Note: the PDK is modified. The flow below ran on IHP SG13G2 with a modified .lib file, in which the cells' delays, pin capacitances and power were randomly rescaled. The results are therefore not those of the original IHP SG13G2. The other PDK files (.lef, .gds, wire RC) are unchanged.

**src/rtl/mem_drv_1r1w.sv**
```systemverilog
// Self-checking 1R1W memory traffic initiator: fill, byte-masked overwrite, readback with compare.
// Requests registered; compares LATENCY cycles after each read; no backpressure, start ignored while busy.
module mem_drv_1r1w #(
    parameter int unsigned AW      = 10,
    parameter int unsigned DW      = 32,
    parameter int unsigned WORDS   = 1024,
    parameter int unsigned LATENCY = 2,
    parameter logic [31:0] SEED    = 32'hA5A5_0000
) (
    input  logic          clk,
    input  logic          rst,
    input  logic          start,
    output logic          busy,
    output logic          done,
    output logic          pass,
    output logic [15:0]   err_cnt,
    output logic [AW-1:0] first_err_addr,
    output logic          read_0,
    output logic [AW-1:0] addr_0,
    input  logic [DW-1:0] dout_0,
    input  logic          read_serr_0,
    input  logic          read_derr_0,
    output logic          write_1,
    output logic [AW-1:0] addr_1,
    output logic [DW-1:0] bw_1,
    output logic [DW-1:0] din_1
);

    typedef enum logic [2:0] {S_IDLE, S_FILL, S_MASK, S_CHECK, S_DRAIN, S_DONE} state_t;

    localparam logic [AW:0] ONE   = (AW+1)'(1);
    localparam logic [AW:0] LAST  = (AW+1)'(WORDS - 1);
    localparam logic [AW:0] WEND  = (AW+1)'(WORDS);
    localparam logic [4:0]  DLAST = 5'(LATENCY > 0 ? LATENCY - 1 : 0);

    function automatic logic [DW-1:0] odd_bits();
        logic [DW-1:0] m;
        m = '0;
        for (int i = 1; i < DW; i += 2) m[i] = 1'b1;
        return m;
    endfunction

    localparam logic [DW-1:0] MPAT = odd_bits();

    function automatic logic [DW-1:0] pat(input logic [AW-1:0] a);
        logic [31:0]   s;
        logic [DW-1:0] p;
        s = SEED ^ 32'(a);
        for (int i = 0; i < DW; i++) p[i] = s[i % 32];
        return p;
    endfunction

    state_t        state, nxt_state;
    logic [AW:0]   c, nxt_c;
    logic [4:0]    dc, nxt_dc;
    logic          start_acc;
    logic          rd_n, wr_n, busy_n;
    logic [AW-1:0] ra_n, wa_n;
    logic [DW-1:0] exp_n, din_n, bw_n;
    logic [DW-1:0] exp_q;
    logic          cmp_vld, cmp_err;
    logic [AW-1:0] cmp_addr;
    logic [DW-1:0] cmp_exp;
    logic [15:0]   err_upd;
    logic          unused_serr;

    assign unused_serr = read_serr_0;
    assign start_acc   = start && (state == S_IDLE || state == S_DONE);

    always_comb begin
        nxt_state = state;
        nxt_c     = c;
        nxt_dc    = dc;
        case (state)
            S_IDLE, S_DONE: begin
                if (start) begin
                    nxt_state = S_FILL;
                    nxt_c     = '0;
                end
            end
            S_FILL: begin
                if (c == LAST) begin
                    nxt_state = S_MASK;
                    nxt_c     = '0;
                end else begin
                    nxt_c = c + ONE;
                end
            end
            S_MASK: begin
                if (c == WEND) begin
                    nxt_state = S_CHECK;
                    nxt_c     = '0;
                end else begin
                    nxt_c = c + ONE;
                end
            end
            S_CHECK: begin
                if (c == LAST) begin
                    nxt_c     = '0;
                    nxt_dc    = '0;
                    nxt_state = (LATENCY == 0) ? S_DONE : S_DRAIN;
                end else begin
                    nxt_c = c + ONE;
                end
            end
            S_DRAIN: begin
                if (dc == DLAST) nxt_state = S_DONE;
                else             nxt_dc = dc + 5'd1;
            end
            default: nxt_state = S_IDLE;
        endcase
    end

    // Outputs are decoded from the next state so requests line up with state entry.
    always_comb begin
        busy_n = nxt_state inside {S_FILL, S_MASK, S_CHECK, S_DRAIN};
        rd_n   = (nxt_state == S_MASK && nxt_c != WEND) || nxt_state == S_CHECK;
        wr_n   = nxt_state == S_FILL || (nxt_state == S_MASK && nxt_c != '0);
        ra_n   = nxt_c[AW-1:0];
        wa_n   = (nxt_state == S_MASK) ? nxt_c[AW-1:0] - AW'(1) : nxt_c[AW-1:0];
        exp_n  = (nxt_state == S_CHECK) ? pat(ra_n) ^ MPAT : pat(ra_n);
        din_n  = (nxt_state == S_MASK) ? ~pat(wa_n) : pat(wa_n);
        bw_n   = (nxt_state == S_MASK) ? MPAT : '1;
    end

    generate
        if (LATENCY == 0) begin : g_comb
            assign cmp_vld  = read_0;
            assign cmp_addr = addr_0;
            assign cmp_exp  = exp_q;
        end else begin : g_pipe
            logic [LATENCY-1:0] pv;
            logic [AW-1:0]      pa [LATENCY];
            logic [DW-1:0]      pe [LATENCY];

            always_ff @(posedge clk) begin
                if (!rst) begin
                    pv <= '0;
                end else begin
                    pv[0] <= read_0;
                    for (int k = 1; k < LATENCY; k++) pv[k] <= pv[k-1];
                end
            end

            always_ff @(posedge clk) begin
                pa[0] <= addr_0;
                pe[0] <= exp_q;
                for (int k = 1; k < LATENCY; k++) begin
                    pa[k] <= pa[k-1];
                    pe[k] <= pe[k-1];
                end
            end

            assign cmp_vld  = pv[LATENCY-1];
            assign cmp_addr = pa[LATENCY-1];
            assign cmp_exp  = pe[LATENCY-1];
        end
    endgenerate

    assign cmp_err = cmp_vld && ((dout_0 != cmp_exp) || read_derr_0);
    assign err_upd = !cmp_err ? err_cnt :
                     (err_cnt == 16'hFFFF) ? err_cnt : err_cnt + 16'd1;

    always_ff @(posedge clk) begin
        if (!rst) begin
            state          <= S_IDLE;
            c              <= '0;
            dc             <= '0;
            busy           <= 1'b0;
            done           <= 1'b0;
            pass           <= 1'b0;
            err_cnt        <= '0;
            first_err_addr <= '0;
            read_0         <= 1'b0;
            addr_0         <= '0;
            exp_q          <= '0;
            write_1        <= 1'b0;
            addr_1         <= '0;
            bw_1           <= '0;
            din_1          <= '0;
        end else begin
            state   <= nxt_state;
            c       <= nxt_c;
            dc      <= nxt_dc;
            busy    <= busy_n;
            read_0  <= rd_n;
            addr_0  <= rd_n ? ra_n : '0;
            exp_q   <= rd_n ? exp_n : '0;
            write_1 <= wr_n;
            addr_1  <= wr_n ? wa_n : '0;
            bw_1    <= wr_n ? bw_n : '0;
            din_1   <= wr_n ? din_n : '0;
            if (start_acc) begin
                err_cnt        <= '0;
                first_err_addr <= '0;
                done           <= 1'b0;
                pass           <= 1'b0;
            end else begin
                err_cnt <= err_upd;
                if (cmp_err && err_cnt == '0) first_err_addr <= cmp_addr;
                // The final return is compared on the same edge that enters DONE.
                if (nxt_state == S_DONE && state != S_DONE) begin
                    done <= 1'b1;
                    pass <= (err_upd == '0);
                end
            end
        end
    end

endmodule

```
**config.mk**
```make
export PLATFORM = ihp-sg13g2
export DESIGN_NAME = mem_drv_1r1w
export DESIGN_NICKNAME = d
export VERILOG_FILES = /design/src/rtl/mem_drv_1r1w.sv
export SDC_FILE = /design/constraint.sdc
export NUM_CORES = 1
export LEC_CHECK = 0
export BUFFER_PORTS_ARGS = -buffer_cell sg13g2_buf_2
export CELL_PAD_IN_SITES_DETAIL_PLACEMENT = 1
export CELL_PAD_IN_SITES_GLOBAL_PLACEMENT = 1
export CORE_ASPECT_RATIO = 0.7
export CORE_MARGIN = 20
export CORE_UTILIZATION = 39
export CTS_CLUSTER_DIAMETER = 100
export CTS_CLUSTER_SIZE = 4
export DETAILED_ROUTE_END_ITERATION = 6
export GPL_ROUTABILITY_DRIVEN = 0
export LIB_FILES = /design/modified/sg13g2_stdcell_typ_1p20V_25C.lib
export PLACE_DENSITY = 0.88
export SYNTH_ARGS = -nofsm -noshare
export SYNTH_HDL_FRONTEND = slang
export SYNTH_SLANG_ARGS = --single-unit
export TNS_END_PERCENT = 10
```
**constraint.sdc**
```tcl
create_clock -name clk -period 2.1 [get_ports clk]
set_input_delay 0.21 -clock clk [delete_from_list [all_inputs] [get_ports clk]]
set_output_delay 0.21 -clock clk [all_outputs]
set_load 0.01 [all_outputs]
```
**ihp-sg13g2_excerpts/config.mk**
```make
# Excerpt of ihp-sg13g2/config.mk
# The design's config.mk overrides what is set with ?=.
export DONT_USE_CELLS += \
sg13g2_lgcp_1 \
sg13g2_sighold \
sg13g2_slgcp_1 \
sg13g2_dfrbp_2
export CORE_MARGIN ?= 17.5
export PLACE_DENSITY ?= 0.65
export MIN_ROUTING_LAYER    ?= Metal2
export MAX_ROUTING_LAYER    ?= Metal5
```
**ihp-sg13g2_excerpts/tech.lef**
```lef
# Excerpt of ihp-sg13g2/lef/sg13g2_tech.lef
LAYER Metal1
  TYPE ROUTING ;
  DIRECTION HORIZONTAL ;
  PITCH 0.42 ;
  WIDTH 0.16 ;
END Metal1
LAYER Metal2
  TYPE ROUTING ;
  DIRECTION VERTICAL ;
  PITCH 0.48 ;
  WIDTH 0.20 ;
END Metal2
LAYER Metal3
  TYPE ROUTING ;
  DIRECTION HORIZONTAL ;
  PITCH 0.42 ;
  WIDTH 0.20 ;
END Metal3
LAYER Metal4
  TYPE ROUTING ;
  DIRECTION VERTICAL ;
  PITCH 0.48 ;
  WIDTH 0.20 ;
END Metal4
LAYER Metal5
  TYPE ROUTING ;
  DIRECTION HORIZONTAL ;
  PITCH 0.42 ;
  WIDTH 0.20 ;
END Metal5
# Excerpt of ihp-sg13g2/lef/sg13g2_stdcell.lef
SITE CoreSite
  CLASS CORE ;
  SIZE 0.48 BY 3.78 ;
END CoreSite
```
**ihp-sg13g2_excerpts/setRC.tcl**
```tcl
# Excerpt of ihp-sg13g2/setRC.tcl
# Resistance in kohm and capacitance in pF, per um of wire. Final timing uses extracted values instead.
set_layer_rc -layer Metal2 -resistance 2.53519E-03 -capacitance 1.69121E-04
set_layer_rc -layer Metal3 -resistance 1.54329E-03 -capacitance 1.82832E-04
set_layer_rc -layer Metal4 -resistance 6.31424E-04 -capacitance 1.66454E-04
set_layer_rc -layer Metal5 -resistance 6.84051E-04 -capacitance 8.57431E-05
set_wire_rc -signal -resistance 2.07259E-03 -capacitance 1.73072E-04
set_wire_rc -clock -resistance 2.48603E-03 -capacitance 1.44812E-04
```
**ihp-sg13g2_excerpts/modified/cells.lib**
```liberty
/* modified .lib: these are not the original PDK's values */
/* An excerpt, not the whole library; the values are the modified ones that the flow read. It holds,
   for a selection of cell families, the type with the most total area after synthesis of the first
   run. Some cells of the worst setup path after synthesis of the first run are included. Some of
   that path's arcs have their delay table, with only the index points near the path's slews and
   loads. Where several tables fit an arc's edges, the slowest sets its delay; tables that set no
   delay on this path are left out. The other tables are samples, cut to their first index points.
   Other cells, attributes and tables are omitted. */
/* /design/modified/sg13g2_stdcell_typ_1p20V_25C.lib (modified) */
library (sg13g2_stdcell_typ_1p20V_25C) {
  delay_model : table_lookup;
  capacitive_load_unit (1,pf);
  leakage_power_unit : "1pW";
  time_unit : "1ns";
  voltage_unit : "1V";
  nom_voltage : 1.2;
  power_lut_template (POWER_7x7ds1) {
    variable_1 : input_transition_time;
    variable_2 : total_output_net_capacitance;
  }
  lu_table_template (TIMING_DELAY_7x7ds1) {
    variable_1 : input_net_transition;
    variable_2 : total_output_net_capacitance;
  }
  power_lut_template (passive_POWER_7x1ds1) {
    variable_1 : input_transition_time;
  }
  cell (sg13g2_a21oi_1) {
    area : 9.072;
    cell_leakage_power : 131.649;
    pin (Y) {
      direction : "output";
      function : "!((A1*A2)+B1)";
    }
    pin (A1) {
      direction : "input";
      capacitance : 0.00349615;
      rise_capacitance : 0.00346367;
      fall_capacitance : 0.00352863;
    }
    pin (A2) {
      direction : "input";
      capacitance : 0.00353741;
      rise_capacitance : 0.00359115;
      fall_capacitance : 0.00348367;
    }
    pin (B1) {
      direction : "input";
      capacitance : 0.00333882;
      rise_capacitance : 0.00342061;
      fall_capacitance : 0.00325704;
    }
  }
  cell (sg13g2_a221oi_1) {
    area : 14.5152;
    pin (Y) {
      direction : "output";
      function : "!((A1*A2)+(B1*B2)+C1)";
      timing () {
        related_pin : "B1";
        timing_sense : negative_unate;
        timing_type : combinational;
        when : "(A1 * !A2 * B2 * !C1)";
        cell_rise (TIMING_DELAY_7x7ds1) {
          index_1 ("0.0966, 0.174, 0.3294");
          index_2 ("0.001, 0.0234, 0.039");
          values ( \
            "0.178273, 0.475887, 0.677589", \
            "0.206716, 0.513799, 0.716007", \
            "0.248109, 0.587329, 0.793685" \
          );
        }
      }
    }
    pin (A1) {
      direction : "input";
      capacitance : 0.0034412;
      rise_capacitance : 0.00341185;
      fall_capacitance : 0.00347055;
    }
    pin (A2) {
      direction : "input";
      capacitance : 0.00348287;
      rise_capacitance : 0.00353888;
      fall_capacitance : 0.00342686;
    }
    pin (B1) {
      direction : "input";
      capacitance : 0.00339245;
      rise_capacitance : 0.0033828;
      fall_capacitance : 0.00340211;
    }
    pin (B2) {
      direction : "input";
      capacitance : 0.00350388;
      rise_capacitance : 0.00357889;
      fall_capacitance : 0.00342889;
    }
    pin (C1) {
      direction : "input";
      capacitance : 0.00331284;
      rise_capacitance : 0.00340271;
      fall_capacitance : 0.00322298;
    }
  }
  cell (sg13g2_and2_1) {
    area : 9.072;
    cell_leakage_power : 141.738;
    pin (X) {
      direction : "output";
      function : "(A*B)";
      timing () {
        related_pin : "A";
        timing_sense : positive_unate;
        timing_type : combinational;
        cell_rise (TIMING_DELAY_7x7ds1) {
          index_1 ("0.0186, 0.0966, 0.174");
          index_2 ("0.001, 0.0234, 0.039");
          values ( \
            "0.0603307, 0.122925, 0.162694", \
            "0.0896234, 0.153103, 0.192804", \
            "0.108846, 0.173077, 0.212984" \
          );
        }
      }
    }
    pin (A) {
      direction : "input";
      capacitance : 0.00371214;
      rise_capacitance : 0.00371478;
      fall_capacitance : 0.00370948;
    }
    pin (B) {
      direction : "input";
      capacitance : 0.00370274;
      rise_capacitance : 0.00378067;
      fall_capacitance : 0.0036248;
    }
  }
  cell (sg13g2_buf_1) {
    area : 7.2576;
    cell_leakage_power : 125.761;
    pin (X) {
      direction : "output";
      function : "A";
      internal_power () {
        related_pin : "A";
        rise_power (POWER_7x7ds1) {
          index_1 ("0.0186, 0.0966");
          index_2 ("0.001, 0.0234, 0.039");
          values ( \
            "0.00497155, 0.00532825, 0.00531908", \
            "0.00473545, 0.00502783, 0.00509464" \
          );
        }
      }
    }
    pin (A) {
      direction : "input";
      capacitance : 0.00235393;
      rise_capacitance : 0.00238444;
      fall_capacitance : 0.00232341;
    }
  }
  cell (sg13g2_buf_8) {
    area : 23.5872;
    pin (X) {
      direction : "output";
      function : "A";
      timing () {
        related_pin : "A";
        timing_sense : positive_unate;
        timing_type : combinational;
        cell_rise (TIMING_DELAY_7x7ds1) {
          index_1 ("0.3294, 0.6408");
          index_2 ("0.001, 0.1872, 0.312");
          values ( \
            "0.130767, 0.199144, 0.235924", \
            "0.172451, 0.248951, 0.285133" \
          );
        }
      }
    }
    pin (A) {
      direction : "input";
      capacitance : 0.00890841;
      rise_capacitance : 0.0090572;
      fall_capacitance : 0.00875963;
    }
  }
  cell (sg13g2_dfrbpq_1) {
    area : 48.9888;
    cell_leakage_power : 505.411;
    pin (Q) {
      direction : "output";
      function : "IQ";
      timing () {
        related_pin : "CLK";
        timing_sense : non_unate;
        timing_type : rising_edge;
        cell_rise (TIMING_DELAY_7x7ds1) {
          index_1 ("0.0186, 0.0966");
          index_2 ("0.001, 0.0234, 0.039");
          values ( \
            "0.12505, 0.177245, 0.211898", \
            "0.155106, 0.207762, 0.242507" \
          );
        }
      }
    }
    pin (CLK) {
      direction : "input";
      capacitance : 0.00271429;
      rise_capacitance : 0.00290996;
      fall_capacitance : 0.002486;
      internal_power () {
        rise_power (passive_POWER_7x1ds1) {
          index_1 ("0.0186, 0.0966, 0.174");
          values ( \
            "0.0104945, 0.0101275, 0.0101526" \
          );
        }
      }
    }
    pin (D) {
      direction : "input";
      capacitance : 0.00139123;
      rise_capacitance : 0.00138134;
      fall_capacitance : 0.00140113;
    }
    pin (RESET_B) {
      direction : "input";
      capacitance : 0.00498493;
      rise_capacitance : 0.00499466;
      fall_capacitance : 0.00497681;
    }
    ff (IQ,IQN) {
      clear : "RESET_B'";
      clocked_on : "CLK";
      next_state : "D";
    }
  }
  cell (sg13g2_inv_1) {
    area : 5.4432;
    cell_leakage_power : 51.0326;
    pin (Y) {
      direction : "output";
      function : "!(A)";
      timing () {
        related_pin : "A";
        timing_sense : negative_unate;
        timing_type : combinational;
        cell_rise (TIMING_DELAY_7x7ds1) {
          index_1 ("0.0186, 0.0966, 0.174");
          index_2 ("0.001, 0.0234");
          values ( \
            "0.0197421, 0.081501", \
            "0.0382401, 0.122284", \
            "0.0474809, 0.154589" \
          );
        }
      }
    }
    pin (A) {
      direction : "input";
      capacitance : 0.00312552;
      rise_capacitance : 0.00318193;
      fall_capacitance : 0.00306912;
    }
  }
  cell (sg13g2_mux2_1) {
    area : 18.144;
    cell_leakage_power : 275.9;
    pin (X) {
      direction : "output";
      function : "(!S*A0)+(S*A1)";
      timing () {
        related_pin : "A0";
        timing_sense : positive_unate;
        timing_type : combinational;
        cell_rise (TIMING_DELAY_7x7ds1) {
          index_1 ("0.0186, 0.0966, 0.174");
          index_2 ("0.001, 0.0234");
          values ( \
            "0.0987584, 0.187037", \
            "0.143152, 0.231846", \
            "0.173361, 0.263172" \
          );
        }
      }
    }
    pin (A0) {
      direction : "input";
      capacitance : 0.00386496;
      rise_capacitance : 0.00392398;
      fall_capacitance : 0.00380593;
    }
    pin (A1) {
      direction : "input";
      capacitance : 0.00400961;
      rise_capacitance : 0.00406839;
      fall_capacitance : 0.00395082;
    }
    pin (S) {
      direction : "input";
      capacitance : 0.00701993;
      rise_capacitance : 0.00708426;
      fall_capacitance : 0.0069556;
    }
  }
  cell (sg13g2_nand4_1) {
    area : 10.8864;
    cell_leakage_power : 66.8474;
    pin (Y) {
      direction : "output";
      function : "!(A*B*C*D)";
      timing () {
        related_pin : "C";
        timing_sense : negative_unate;
        timing_type : combinational;
        cell_fall (TIMING_DELAY_7x7ds1) {
          index_1 ("0.0186, 0.0966");
          index_2 ("0.001, 0.0234");
          values ( \
            "0.0894844, 0.290539", \
            "0.118469, 0.324425" \
          );
        }
      }
    }
    pin (A) {
      direction : "input";
      capacitance : 0.00295716;
      rise_capacitance : 0.00298954;
      fall_capacitance : 0.00292477;
    }
    pin (B) {
      direction : "input";
      capacitance : 0.00310065;
      rise_capacitance : 0.00320019;
      fall_capacitance : 0.0030011;
    }
    pin (C) {
      direction : "input";
      capacitance : 0.00311994;
      rise_capacitance : 0.00323257;
      fall_capacitance : 0.00300731;
    }
    pin (D) {
      direction : "input";
      capacitance : 0.00308932;
      rise_capacitance : 0.00321491;
      fall_capacitance : 0.00296374;
    }
  }
  cell (sg13g2_nor3_1) {
    area : 9.072;
    cell_leakage_power : 72.2639;
    pin (Y) {
      direction : "output";
      function : "!(A+B+C)";
      timing () {
        related_pin : "A";
        timing_sense : negative_unate;
        timing_type : combinational;
        cell_rise (TIMING_DELAY_7x7ds1) {
          index_1 ("0.0186, 0.0966");
          index_2 ("0.001, 0.0234");
          values ( \
            "0.0637163, 0.22875", \
            "0.0849422, 0.251477" \
          );
        }
      }
      internal_power () {
        related_pin : "C";
        rise_power (POWER_7x7ds1) {
          index_1 ("0.0186, 0.0966, 0.174");
          index_2 ("0.001, 0.0234, 0.039");
          values ( \
            "0.00250378, 0.00277919, 0.00277377", \
            "0.00238999, 0.00259837, 0.00261108", \
            "0.00248926, 0.00255136, 0.00256456" \
          );
        }
      }
    }
    pin (A) {
      direction : "input";
      capacitance : 0.00424548;
      rise_capacitance : 0.00418788;
      fall_capacitance : 0.00430307;
    }
    pin (B) {
      direction : "input";
      capacitance : 0.00426139;
      rise_capacitance : 0.00424784;
      fall_capacitance : 0.00427495;
    }
    pin (C) {
      direction : "input";
      capacitance : 0.00408725;
      rise_capacitance : 0.00419641;
      fall_capacitance : 0.00397809;
    }
  }
  cell (sg13g2_o21ai_1) {
    area : 9.072;
    cell_leakage_power : 81.0496;
    pin (Y) {
      direction : "output";
      function : "!((A1+A2)*B1)";
      timing () {
        related_pin : "A2";
        timing_sense : negative_unate;
        timing_type : combinational;
        cell_rise (TIMING_DELAY_7x7ds1) {
          index_1 ("0.0186, 0.0966");
          index_2 ("0.001, 0.0234, 0.039, 0.0648");
          values ( \
            "0.083047, 0.307237, 0.459705, 0.711573", \
            "0.124814, 0.357829, 0.510797, 0.762833" \
          );
        }
      }
    }
    pin (A1) {
      direction : "input";
      capacitance : 0.00461902;
      rise_capacitance : 0.00474593;
      fall_capacitance : 0.00449212;
    }
    pin (A2) {
      direction : "input";
      capacitance : 0.00457662;
      rise_capacitance : 0.00483273;
      fall_capacitance : 0.00432051;
    }
    pin (B1) {
      direction : "input";
      capacitance : 0.00439719;
      rise_capacitance : 0.00452048;
      fall_capacitance : 0.00427391;
    }
  }
  cell (sg13g2_or2_2) {
    area : 10.8864;
    pin (X) {
      direction : "output";
      function : "(A+B)";
      timing () {
        related_pin : "A";
        timing_sense : positive_unate;
        timing_type : combinational;
        cell_rise (TIMING_DELAY_7x7ds1) {
          index_1 ("0.0186, 0.0966");
          index_2 ("0.001, 0.0468");
          values ( \
            "0.0732351, 0.152006", \
            "0.118934, 0.19855" \
          );
        }
      }
    }
    pin (A) {
      direction : "input";
      capacitance : 0.00321748;
      rise_capacitance : 0.00320212;
      fall_capacitance : 0.00323284;
    }
    pin (B) {
      direction : "input";
      capacitance : 0.00299156;
      rise_capacitance : 0.0030602;
      fall_capacitance : 0.0029229;
    }
  }
  cell (sg13g2_or3_1) {
    area : 12.7008;
    cell_leakage_power : 81.6884;
    pin (X) {
      direction : "output";
      function : "(A+B+C)";
    }
    pin (A) {
      direction : "input";
      capacitance : 0.00339844;
      rise_capacitance : 0.0034123;
      fall_capacitance : 0.00338459;
    }
    pin (B) {
      direction : "input";
      capacitance : 0.0033112;
      rise_capacitance : 0.00335934;
      fall_capacitance : 0.00326305;
    }
    pin (C) {
      direction : "input";
      capacitance : 0.00314803;
      rise_capacitance : 0.0032742;
      fall_capacitance : 0.00302188;
    }
  }
  cell (sg13g2_tiehi) {
    area : 7.2576;
    cell_leakage_power : 50.5175;
    pin (L_HI) {
      direction : "output";
      function : "1";
    }
  }
  cell (sg13g2_xnor2_1) {
    area : 14.5152;
    cell_leakage_power : 243.459;
    pin (Y) {
      direction : "output";
      function : "!(A^B)";
      timing () {
        related_pin : "A";
        timing_sense : non_unate;
        timing_type : combinational;
        cell_rise (TIMING_DELAY_7x7ds1) {
          index_1 ("0.0186, 0.0966");
          index_2 ("0.001, 0.0234, 0.039");
          values ( \
            "0.0603797, 0.206921, 0.306745", \
            "0.090951, 0.242627, 0.342856" \
          );
        }
      }
    }
    pin (A) {
      direction : "input";
      capacitance : 0.00674615;
      rise_capacitance : 0.00678598;
      fall_capacitance : 0.00670632;
    }
    pin (B) {
      direction : "input";
      capacitance : 0.00610597;
      rise_capacitance : 0.00613153;
      fall_capacitance : 0.00608041;
    }
  }
}
```
(results with the modified .lib)
* Cells and area after synthesis of the first run, for the excerpt's cell types *
instances and area
  cell              number  total area (um^2)
  dfrbpq_1          129     6319.6
  buf_1             84      609.6
  nor3_1            42      381.0
  xnor2_1           23      333.8
  a21oi_1           32      290.3
  mux2_1            12      217.7
  and2_1            19      172.4
  o21ai_1           19      172.4
  nand4_1           15      163.3
  inv_1             22      119.8
  a221oi_1          6       87.1
  buf_8             3       70.8
  or3_1             5       63.5
  or2_2             1       10.9
  tiehi             1       7.3
  other types (24)  210     2182.2
  total             623     11201.6

* Worst setup path after synthesis of the first run, arc by arc *
OpenSTA, ideal clock, no wires.

start of the path
  path kind = reg-to-reg
  clock arrival at the launching flip-flop = 0.0000 ns

arc by arc
  cell      timing arc  transitions   input slew (ns)  fanout  load capacitance (pF)  cell delay (ns)
  dfrbpq_1  CLK to Q    rise to rise  0.0000           2       0.0212                 0.1649
  or2_2     A to X      rise to rise  0.0758           2       0.0069                 0.1170
  a21o_1    A2 to X     rise to rise  0.0337           1       0.0028                 0.1412
  buf_2     A to X      rise to rise  0.0405           6       0.0230                 0.0854
  nand4_1   C to Y      rise to fall  0.0497           3       0.0100                 0.1830
  a221oi_1  B1 to Y     fall to rise  0.1676           1       0.0028                 0.2286
  buf_2     A to X      rise to rise  0.1556           7       0.0229                 0.1245
  nand4_1   B to Y      rise to fall  0.0524           1       0.0037                 0.1176
  buf_4     A to X      fall to fall  0.1214           5       0.0220                 0.1043
  o21ai_1   A2 to Y     fall to rise  0.0299           4       0.0254                 0.3343
  buf_8     A to X      rise to rise  0.3996           10      0.0435                 0.1562
  a22oi_1   A2 to Y     rise to fall  0.0429           1       0.0014                 0.0869

at the end point
  data arrival time = 1.8439 ns
  data required time = 1.9868 ns
  slack = 0.1429 ns

(results with the modified .lib)
==> results of run 1 <==
## synth_stat cells (15+ instances only)
master and number:
sg13g2_dfrbpq_1 129, sg13g2_xnor2_1 23, sg13g2_and2_1 19, sg13g2_o21ai_1 19
sg13g2_a21oi_1 32, sg13g2_nor2_1 52, sg13g2_nor3_1 42, sg13g2_nand3_1 17
sg13g2_inv_1 22, sg13g2_buf_1 84, sg13g2_nand4_1 15, sg13g2_nand2_1 21
## final cells by class
| cell class | instances | area, um^2 | share of cell area (%) |
|---|---|---|---|
| Inverter | 23 | 131 | 0.887 |
| Multi-Input combinational cell | 369 | 3890 | 26.4 |
| Sequential cell | 129 | 6320 | 42.9 |
| Timing Repair Buffer | 223 | 1950 | 13.2 |
| Clock buffer | 50 | 1510 | 10.3 |
| Tie cell | 129 | 936 | 6.35 |
## through the flow
step / hold slack (ps) / util (%) / setup WS, ps / cells
3_3_place_gp: 146 / 47.9 / 56.0 / 870
3_5_place_dp: 147 / 47.9 / -23.5 / 870
6_report: 88.6 / 53.6 / 136 / 923
4_1_cts: 60.7 / 53.5 / 68.9 / 921
5_1_grt: 59.0 / 53.6 / -3.47 / 923
2_1_floorplan: 146 / - / 143 / 751
## path summary, 6_finish.rpt
| check | startpoint | end | slack, ps | depth (start not counted) |
|---|---|---|---|---|
| setup / recovery | c[2] | addr_1[9] | 140 | 11 |
| hold / removal | rst | state[0] | 90 | 2 |
| setup reg to reg | c[2] | addr_1[9] | 140 | 11 |
| hold reg to reg | g_pipe.pa[0][2] | g_pipe.pa[1][2] | 150 | 0 |
## worst reg2reg max path: cells and delay by family (launching register included)
family | cells | stage delay (ps)
flip-flops | 1 | 190
buffers and inverters | 5 | 630
AND/OR/NAND/NOR | 4 | 690
AO/OA/AOI/OAI | 2 | 340
## state kept, by name (all words and copies together), names as in the netlist, 2 cells and up
register        count
state               3
din_1              11
g_pipe.pa          20
exp_q               8
err_cnt            16
bw_1                2
first_err_addr     10
dc                  5
c                  11
addr_0             10
g_pipe.pe          16
addr_1             10
g_pipe.pv           2
## power groups by stage
stage          Sequential (mW)  Clock (mW)  Combinational [mW]
2_1_floorplan             3.22           0               0.167
3_3_place_gp              3.21           0               0.262
3_5_place_dp              3.21           0               0.270
4_1_cts                   3.19        2.96               0.275
5_1_grt                   3.19        3.08               0.314
6_report                  3.19        2.93               0.285
## per-layer routing
| metal | part of all wire (%) | routed length (um) | track usage [%] | vias up |
|---|---|---|---|---|
| Metal3 | 40 | 11200 | 12.1 | 119 |
| Metal5 | 0.014 | 4 | 0 | - |
| Metal1 | - | - | - | 2653 |
| Metal2 | 56 | 15800 | 21.7 | 2386 |
| Metal4 | 3.3 | 926 | 0.608 | 2 |
## cell families (layout without fill, tap and decap cells)
kind of cell | count (synthesis) | after routing | share of synthesized area [%]
compound gates | 96 | 96 | 9.31
xor+xnor | 37 | 37 | 4.79
buf+inv | 124 | 296 | 8.99
flops | 129 | 129 | 56.4
mux | 12 | 12 | 1.94
other cells | 1 | 129 | 0.0648
simple gates | 224 | 224 | 18.5
## timing repair
| item | CTS | global route |
|---|---|---|
| resized for setup | 0 | 4 |
| setup buffers | 1 | 2 |
| setup endpoints to repair | 2 | 31 |
| hold buffers | 0 | 0 |
| gates cloned | 0 | 0 |
| pin swaps | 0 | 3 |
==> impl_metrics.json, run 1 <==
{
  "run_status": "complete, but fails checks",
  "failed_checks": "max-fanout violations",
  "flow.area_growth_from_synthesis_pct": 31.5,
  "die_h_um": 182,
  "drt.antenna.violating_nets": 0,
  "cts_root_buf": "sg13g2_buf_8",
  "max-cap-violations": 0,
  "vias": 5160,
  "p_seq_share_pct": 49.8,
  "syn-mean-instance-area_um2": 18.0,
  "dp_hpwl_um": 20000,
  "worst_ep_arrival_time_ps": 2160,
  "swShare_pct": 18.2,
  "floorplan.initialDensity_pct": 40.7,
  "internal_power_mw": 5.24,
  "max_freq_mhz": 509,
  "clock-sinks": 129,
  "synth_largest_area_cell": "sg13g2_dfrbpq_1",
  "ios": 152,
  "mostFrequentLayoutCell": "sg13g2_buf_2",
  "postPlaceCellArea_mm2": 0.0132,
  "cp-end-kind": "flip-flop",
  "cp_slowest_cell": "sg13g2_a221oi_1",
  "final-max-slew-violation-count": 0,
  "critical_path.top_delay_family": "simple AND/OR/NAND/NOR gates",
  "path_common_cell": "sg13g2_buf_1",
  "worst_skew_pair.late_latency_ps": 310,
  "period_needed_ps": 1960,
  "fin_worst_skew_ps": 12.8,
  "antenna_found_initial": 0,
  "power_mw": 6.41,
  "synth_seq_area_share_pct": 56.4,
  "via_count_of_the_first_global_routing_pass": 5431,
  "die-area_mm2": 0.0441,
  "inserted_clock_buffers": 49,
  "most_used_flip_flop_cell_after_synthesis": "sg13g2_dfrbpq_1",
  "hold_class": "in -> reg",
  "tapCellCount": 0,
  "tightest_slew_ps": 498,
  "groute.usage.overall_pct": 8.33,
  "clock_power_share_pct": 45.7,
  "core_area_mm2": 0.0275,
  "grt_first_pass_wirelength_um": 41500,
  "synth.lib_cells_used.distinct": 39,
  "routed_wirelength_um": 27900,
  "worst-setup-path-type": "reg -> reg",
  "fp-row-count": 36,
  "synthTopCellsByArea": "sg13g2_dfrbpq_1, sg13g2_buf_1, sg13g2_nor3_1",
  "place.port_buffers": 150,
  "vias_per_cell": 5.59,
  "finalNetCount": 961,
  "ctsLongestPathBuffers": 3,
  "power.share.combinational_pct": 4.4,
  "post-route-period-util_pct": 93.5,
  "drive_gt1_share_pct": 25.8,
  "firstDrtPassIters": 4,
  "diodes": 0,
  "h_tree_lvl_count": 5,
  "clk_pin_slew_ps": 20,
  "post-route-drc-count": 0,
  "max-slew-margin-rel_pct": 80.2,
  "die-width_um": 243,
  "slowest_delay_ps": 240,
  "p_leak_nw": 727,
  "tritoncts": "built",
  "grt_total_ovfl": 0,
  "post_drt_wl_per_cell_um": 30.2,
  "totalNegativeSetupSlack_ps": 0,
  "postSynthCellCount": 623,
  "critical_path.cell_chain": "nor3_1 -> nand4_1 -> buf_1 -> a221oi_1 -> buf_2 -> buf_1 -> buf_1 -> nand4_1 -> buf_1 -> or3_1 -> a22oi_1",
  "rsz0062_at_grt": "true",
  "fill_cells": 1817,
  "yosys_register_bits": 129,
  "layout_common_cells": "sg13g2_buf_2, sg13g2_dfrbpq_1, sg13g2_tiehi, sg13g2_buf_1, sg13g2_nor2_1",
  "design_area_mm2": 0.0147,
  "mapped_cell_area_mm2": 0.0112,
  "p_per_area_mw_per_mm2": 435,
  "path_max_fanout": 7,
  "switching_power_mw": 1.16,
  "worstPathBufferInverterCount": 5,
  "ys.warnings.count": 1,
  "finalHoldViolCount": 0,
  "crit_path_start_kind": "flip-flop",
  "grt_start_max_net_pins": 17,
  "starting_drt_drc_count": 319,
  "number_of_max_fanout_violations_in_the_final_report": 1,
  "peakVddDrop_v": 0.0129,
  "synth_largest_type_area_fraction_pct": 56.4,
  "worstPathRequired_ps": 2290,
  "setup_viol_count_final": 0
}
Note: power is estimated with default switching activity, not from simulation.
==> run 2, diff against run 1 <==
--- a/config.mk
+++ b/config.mk
@@ -10,13 +10,14 @@
 export CELL_PAD_IN_SITES_GLOBAL_PLACEMENT = 1
 export CORE_ASPECT_RATIO = 0.7
 export CORE_MARGIN = 20
-export CORE_UTILIZATION = 39
+export CORE_UTILIZATION = 40
+export CTS_BUF_LIST = sg13g2_buf_2 sg13g2_buf_4 sg13g2_buf_8
 export CTS_CLUSTER_DIAMETER = 100
 export CTS_CLUSTER_SIZE = 4
 export DETAILED_ROUTE_END_ITERATION = 6
 export GPL_ROUTABILITY_DRIVEN = 0
 export LIB_FILES = /design/modified/sg13g2_stdcell_typ_1p20V_25C.lib
-export PLACE_DENSITY = 0.88
+export PLACE_DENSITY = 0.9
 export SYNTH_ARGS = -nofsm -noshare
 export SYNTH_HDL_FRONTEND = slang
 export SYNTH_SLANG_ARGS = --single-unit
(results with the modified .lib)
==> run 2 against run 1 <==
Effect of this change: the flow still finishes with violations (max-fanout violations); wire length down 3.2%; final area down 2.3%; clock power down 20%; via count down 0.70%; worst hold slack better by 63 ps; die area down 2.0%.
==> impl_metrics.json, run 2 (synthesis results as in run 1) <==
{
  "run_status": "complete, but fails checks",
  "failed_checks": "max-fanout violations",
  "mostFrequentLayoutCell": "sg13g2_buf_2",
  "groute.usage.overall_pct": 8.16,
  "dp_hpwl_um": 19600,
  "antenna_found_initial": 0,
  "finish.utilization_pct": 53.0,
  "core_area_mm2": 0.0272,
  "setup_viol_count_final": 0,
  "max_freq_mhz": 498,
  "crit-reg2reg-launch": "state[1]",
  "diodes": 0,
  "tritoncts": "built",
  "ctsLongestPathBuffers": 3,
  "p_per_area_mw_per_mm2": 405,
  "routed_wirelength_um": 27000,
  "die_h_um": 180,
  "largest_register_ffs": 20,
  "finalHoldViolCount": 0,
  "fin_worst_skew_ps": 7.37,
  "biggestRegsByFlops": "g_pipe.pa x20, err_cnt x16, g_pipe.pe x16",
  "clock-sinks": 129,
  "post-route-period-util_pct": 95.6,
  "reg2reg_slack_ps": 90,
  "grt_start_max_net_pins": 17,
  "totalNegativeSetupSlack_ps": 0,
  "hold_end": "g_pipe.pa[1][3]",
  "detailroute.wirelength.metal4_um": 662,
  "worst_ep_arrival_time_ps": 2150,
  "drive_gt1_share_pct": 25.5,
  "ios": 152,
  "route.metal3.wl_um": 11200,
  "period_needed_ps": 2010,
  "grt_first_pass_wirelength_um": 40400,
  "regMostFlops": "g_pipe.pa",
  "final-max-slew-violation-count": 0,
  "place.port_buffers": 150,
  "vias": 5124,
  "post-route-drc-count": 0,
  "number_of_max_fanout_violations_in_the_final_report": 1,
  "max-slew-margin-rel_pct": 77.4,
  "floorplan.initialDensity_pct": 41.2,
  "tightest_slew_ps": 568,
  "h_tree_lvl_count": 5,
  "reg2regPathDepth": 12,
  "starting_drt_drc_count": 293,
  "inserted_clock_buffers": 49,
  "finalNetCount": 962,
  "topRoutingLayerUsed": "Metal4",
  "die-area_mm2": 0.0432,
  "flow.area_growth_from_synthesis_pct": 28.5,
  "clk_pin_slew_ps": 20,
  "worst-setup-path-type": "reg -> reg",
  "max-cap-violations": 0,
  "worstPathRequired_ps": 2240,
  "tapCellCount": 0,
  "via_count_of_the_first_global_routing_pass": 5381,
  "crit_path_start_kind": "flip-flop",
  "drt.antenna.violating_nets": 0,
  "p_leak_nw": 716,
  "hold_class": "reg -> reg",
  "timing.hold.worst_path_depth": 0,
  "holdBufCountCts": 0,
  "hold_path_startpoint": "g_pipe.pa[0][3]",
  "cp-end-kind": "flip-flop",
  "regToRegEndpoint": "addr_0[2]",
  "worst_skew_pair.late_latency_ps": 250,
  "grt_total_ovfl": 0,
  "fp-row-count": 36,
  "power_mw": 5.83,
  "peakVddDrop_v": 0.00665,
  "layout_common_cells": "sg13g2_buf_2, sg13g2_tiehi, sg13g2_dfrbpq_1, sg13g2_buf_1, sg13g2_nor2_1",
  "routed_length_on_metal2_um": 15100,
  "path_max_fanout": 8,
  "cts_root_buf": "sg13g2_buf_8",
  "firstDrtPassIters": 4,
  "vias_per_cell": 5.55,
  "post_drt_wl_per_cell_um": 29.2,
  "die-width_um": 240
}
[run 2: area by class of cell]
class | instances | area, um^2
tie | 129 | 936
multi-input combinational | 369 | 3880
inverter | 23 | 131
timing repair buffer | 224 | 1950
sequential | 129 | 6330
clock buffer | 50 | 1160
fill | 1820 | 12800
[run 2: how the worst max path moves through the flow]
stage | slack (ps) | startpoint | cells after the start | end
after global placement | 60 | start | 11 | din_1[0]
after CTS | 40 | state[1] | 10 | addr_1[1]
final | 90 | state[1] | 12 | addr_0[2]
after detailed placement | -40 | start | 11 | addr_1[1]
after global routing | -7 | state[1] | 12 | addr_1[1]
after floorplan | 140 | state[1] | 11 | addr_1[1]
[run 2: timing repair]
item,in CTS,in global routing
endpoints found under the setup margin,0,34
setup buffers,0,7
resized for setup,0,9
[run 2: worst max-delay path, stage by stage (launching register included)]
cell             delay [ps]
sg13g2_dfrbpq_1         180
sg13g2_or2_2            120
sg13g2_a21o_2           190
sg13g2_buf_1            120
sg13g2_a21oi_1          150
sg13g2_a221oi_1         220
sg13g2_buf_2            150
sg13g2_nand4_1          120
sg13g2_buf_1            100
sg13g2_buf_1            120
sg13g2_nor4_2           220
sg13g2_buf_4            170
sg13g2_nor3_1            50
[run 2: layer usage]
metal   track usage, %  vias up
Metal4           0.199        0
Metal3            12.4      113
Metal1               -     2646
Metal5               0        -
Metal2            21.0     2365
[run 2: metrics by stage]
stage | cell area [um^2] | cells | worst slack [ps] | hold WS (ps)
2_1_floorplan | 12100 | 751 | 143 | 146
3_3_place_gp | 13100 | 867 | 56.1 | 146
3_5_place_dp | 13100 | 867 | -44.1 | 147
4_1_cts | 14300 | 917 | 41.9 | 143
5_1_grt | 14400 | 924 | -6.71 | 151
6_report | 14400 | 924 | 93.0 | 151
[run 2: where the power goes]
part           switching (mW)  internal, mW  total, mW
sequential            0.00812          3.18       3.19
combinational           0.197        0.0890      0.286
clock                   0.854          1.49       2.35
==> run 3, diff against run 2 <==
--- a/config.mk
+++ b/config.mk
@@ -8,7 +8,6 @@
 export BUFFER_PORTS_ARGS = -buffer_cell sg13g2_buf_2
 export CELL_PAD_IN_SITES_DETAIL_PLACEMENT = 1
 export CELL_PAD_IN_SITES_GLOBAL_PLACEMENT = 1
-export CORE_ASPECT_RATIO = 0.7
 export CORE_MARGIN = 20
 export CORE_UTILIZATION = 40
 export CTS_BUF_LIST = sg13g2_buf_2 sg13g2_buf_4 sg13g2_buf_8
(results with the modified .lib)
==> run 3 against run 2 <==
Effect of this change: clock power is 2% lower; cell count decreased by 0.11%; die area fell by 0.50%; worst setup slack worse by 130 ps; highest routed layer unchanged; sequential power is essentially flat; register-to-register slack worse by 130 ps; largest cell class unchanged; maximum frequency shrank 6.0%; critical endpoint is now din_1[3]; combinational power about the same; the flow finishes with violations (max-fanout violations, negative setup slack); worst hold slack lost 8.3 ps.
==> impl_metrics.json, run 3 (synthesis results as in run 1) <==
{
  "run_status": "complete, but fails checks",
  "failed_checks": "max-fanout violations, negative setup slack",
  "post_drt_wl_per_cell_um": 26.6,
  "layout_common_cells": "sg13g2_buf_2, sg13g2_tiehi, sg13g2_dfrbpq_1, sg13g2_buf_1, sg13g2_nor2_1",
  "setup_slack_ps": -35.2,
  "biggestRegsByFlops": "g_pipe.pa x20, err_cnt x16, g_pipe.pe x16",
  "switching_power_mw": 1.02,
  "cts_root_buf": "sg13g2_buf_8",
  "die_h_um": 207,
  "place.port_buffers": 150,
  "groute.usage.overall_pct": 7.51,
  "hold_class": "reg -> reg",
  "via_count_of_the_first_global_routing_pass": 5093,
  "worstPathBufferInverterCount": 4,
  "finish.utilization_pct": 52.9,
  "critical_path.top_delay_family": "compound AO/OA/AOI/OAI gates",
  "peakVddDrop_v": 0.00266,
  "vias": 4998,
  "largest_register_ffs": 20,
  "cp-end-kind": "flip-flop",
  "tritoncts": "built",
  "worst_ep_arrival_time_ps": 2290,
  "finalNetCount": 961,
  "dp_hpwl_um": 18700,
  "firstDrtPassIters": 4,
  "diodes": 0,
  "max-cap-violations": 0,
  "post-route-drc-count": 0,
  "tightest_slew_ps": 487,
  "path_max_fanout": 6,
  "critical_path.cell_chain": "buf_2 -> and3_1 -> nand3_1 -> o21ai_1 -> a21o_1 -> nand4_1 -> o21ai_1 -> buf_2 -> buf_8 -> buf_2 -> a21oi_2",
  "p_seq_share_pct": 55.2,
  "die-width_um": 207,
  "grt_first_pass_wirelength_um": 36200,
  "drive_gt1_share_pct": 25.6,
  "post-route-period-util_pct": 102,
  "finalHoldWorstSlack_ps": 143,
  "regMostFlops": "g_pipe.pa",
  "flow.area_growth_from_synthesis_pct": 28.2,
  "final-max-slew-violation-count": 0,
  "power.share.combinational_pct": 4.9,
  "crit-reg2reg-launch": "c[0]",
  "die-area_mm2": 0.0430,
  "vias_per_cell": 5.41,
  "crit_path_start_kind": "flip-flop",
  "antenna_found_initial": 0,
  "mostFrequentLayoutCell": "sg13g2_buf_2",
  "floorplan.initialDensity_pct": 41.3,
  "internal_power_mw": 4.76,
  "cp_slowest_cell": "sg13g2_a21o_1",
  "ios": 152,
  "fp-row-count": 43,
  "swShare_pct": 17.7,
  "starting_drt_drc_count": 305,
  "h_tree_lvl_count": 5,
  "p_leak_nw": 713,
  "max_freq_mhz": 468,
  "fin_worst_skew_ps": 18.9,
  "p_per_area_mw_per_mm2": 403,
  "worstPathRequired_ps": 2260,
  "clock_power_share_pct": 39.9,
  "fill_cells": 1836,
  "number_of_max_fanout_violations_in_the_final_report": 1,
  "hold_path_startpoint": "g_pipe.pe[0][9]",
  "core_area_mm2": 0.0272,
  "tapCellCount": 0,
  "ctsLongestPathBuffers": 3,
  "max-slew-margin-rel_pct": 80.6,
  "inserted_clock_buffers": 49,
  "holdBufCountCts": 0,
  "routed_wirelength_um": 24500,
  "slowest_delay_ps": 260,
  "grt_start_max_net_pins": 17,
  "reg2reg_slack_ps": -40,
  "clock-sinks": 129,
  "worst_skew_pair.late_latency_ps": 260,
  "finalHoldViolCount": 0,
  "setup_viol_count_final": 7,
  "grt_total_ovfl": 0,
  "clk_pin_slew_ps": 20,
  "worst-setup-path-type": "reg -> reg",
  "drt.antenna.violating_nets": 0,
  "path_common_cell": "sg13g2_buf_2",
  "worst_setup_path_startpoint": "c[0]",
  "period_needed_ps": 2140
}
run 3: cell types whose count changed in the layout (fill, tap and decap cells not counted), moves of 2 or more:
cell	before	now
sg13g2_buf_1	65	58
sg13g2_buf_4	4	2
sg13g2_buf_2	155	163
sg13g2_dfrbpq_1	126	128
sg13g2_dfrbpq_2	3	1
run 3: cell type report:
cell class	count	area [um^2]	share of cell area [%]
sequential	129	6320	44.0
multi-input combinational	369	3870	26.9
timing repair buffer	223	1940	13.5
clock buffer	50	1160	8.11
tie	129	936	6.52
inverter	23	131	0.909
run 3: layer usage:
metal   routed length, um  share of wire (%)  global-route usage, %  vias up
Metal1                  -                  -                      -     2663
Metal2              14700                 60                   21.1     2247
Metal3               9250                 38                   10.0       88
Metal4                624                2.5                  0.271        0
Metal5                  0                  0                      0        -
run 3: stage by stage:
stage | power, mW | cell area (um^2) | setup TNS [ps] | worst slack (ps) | cells
floorplan | 3.38 | 12100 | 0 | 143 | 751
finish | 5.79 | 14400 | -160 | -35.2 | 923
global placement | 3.48 | 13100 | 0 | 66.2 | 864
CTS | 5.80 | 14300 | 0 | 71.6 | 917
global route | 5.97 | 14400 | -2150 | -118 | 923
detailed placement | 3.49 | 13200 | 0 | 20.6 | 867
run 3: path summary, 6_finish.rpt:
| check | to | cells past startpoint |
|---|---|---|
| setup reg to reg | din_1[3] | 11 |
| setup / recovery | din_1[3] | 11 |
| hold / removal | g_pipe.pe[0][41] | 0 |
| hold reg to reg | g_pipe.pe[0][41] | 0 |
run 3: timing repair:
action                     4_1_cts  5_1_grt
setup endpoints to repair        0       25
setup buffers                    0        6
resized for setup                0        1
run 3: power groups by stage:
stage / registers [mW] / clock network [mW] / logic, mW
after floorplan: 3.22 / 0 / 0.167
after global placement: 3.21 / 0 / 0.261
after detailed placement: 3.21 / 0 / 0.273
after CTS: 3.19 / 2.33 / 0.276
after global routing: 3.19 / 2.46 / 0.312
final: 3.19 / 2.31 / 0.285
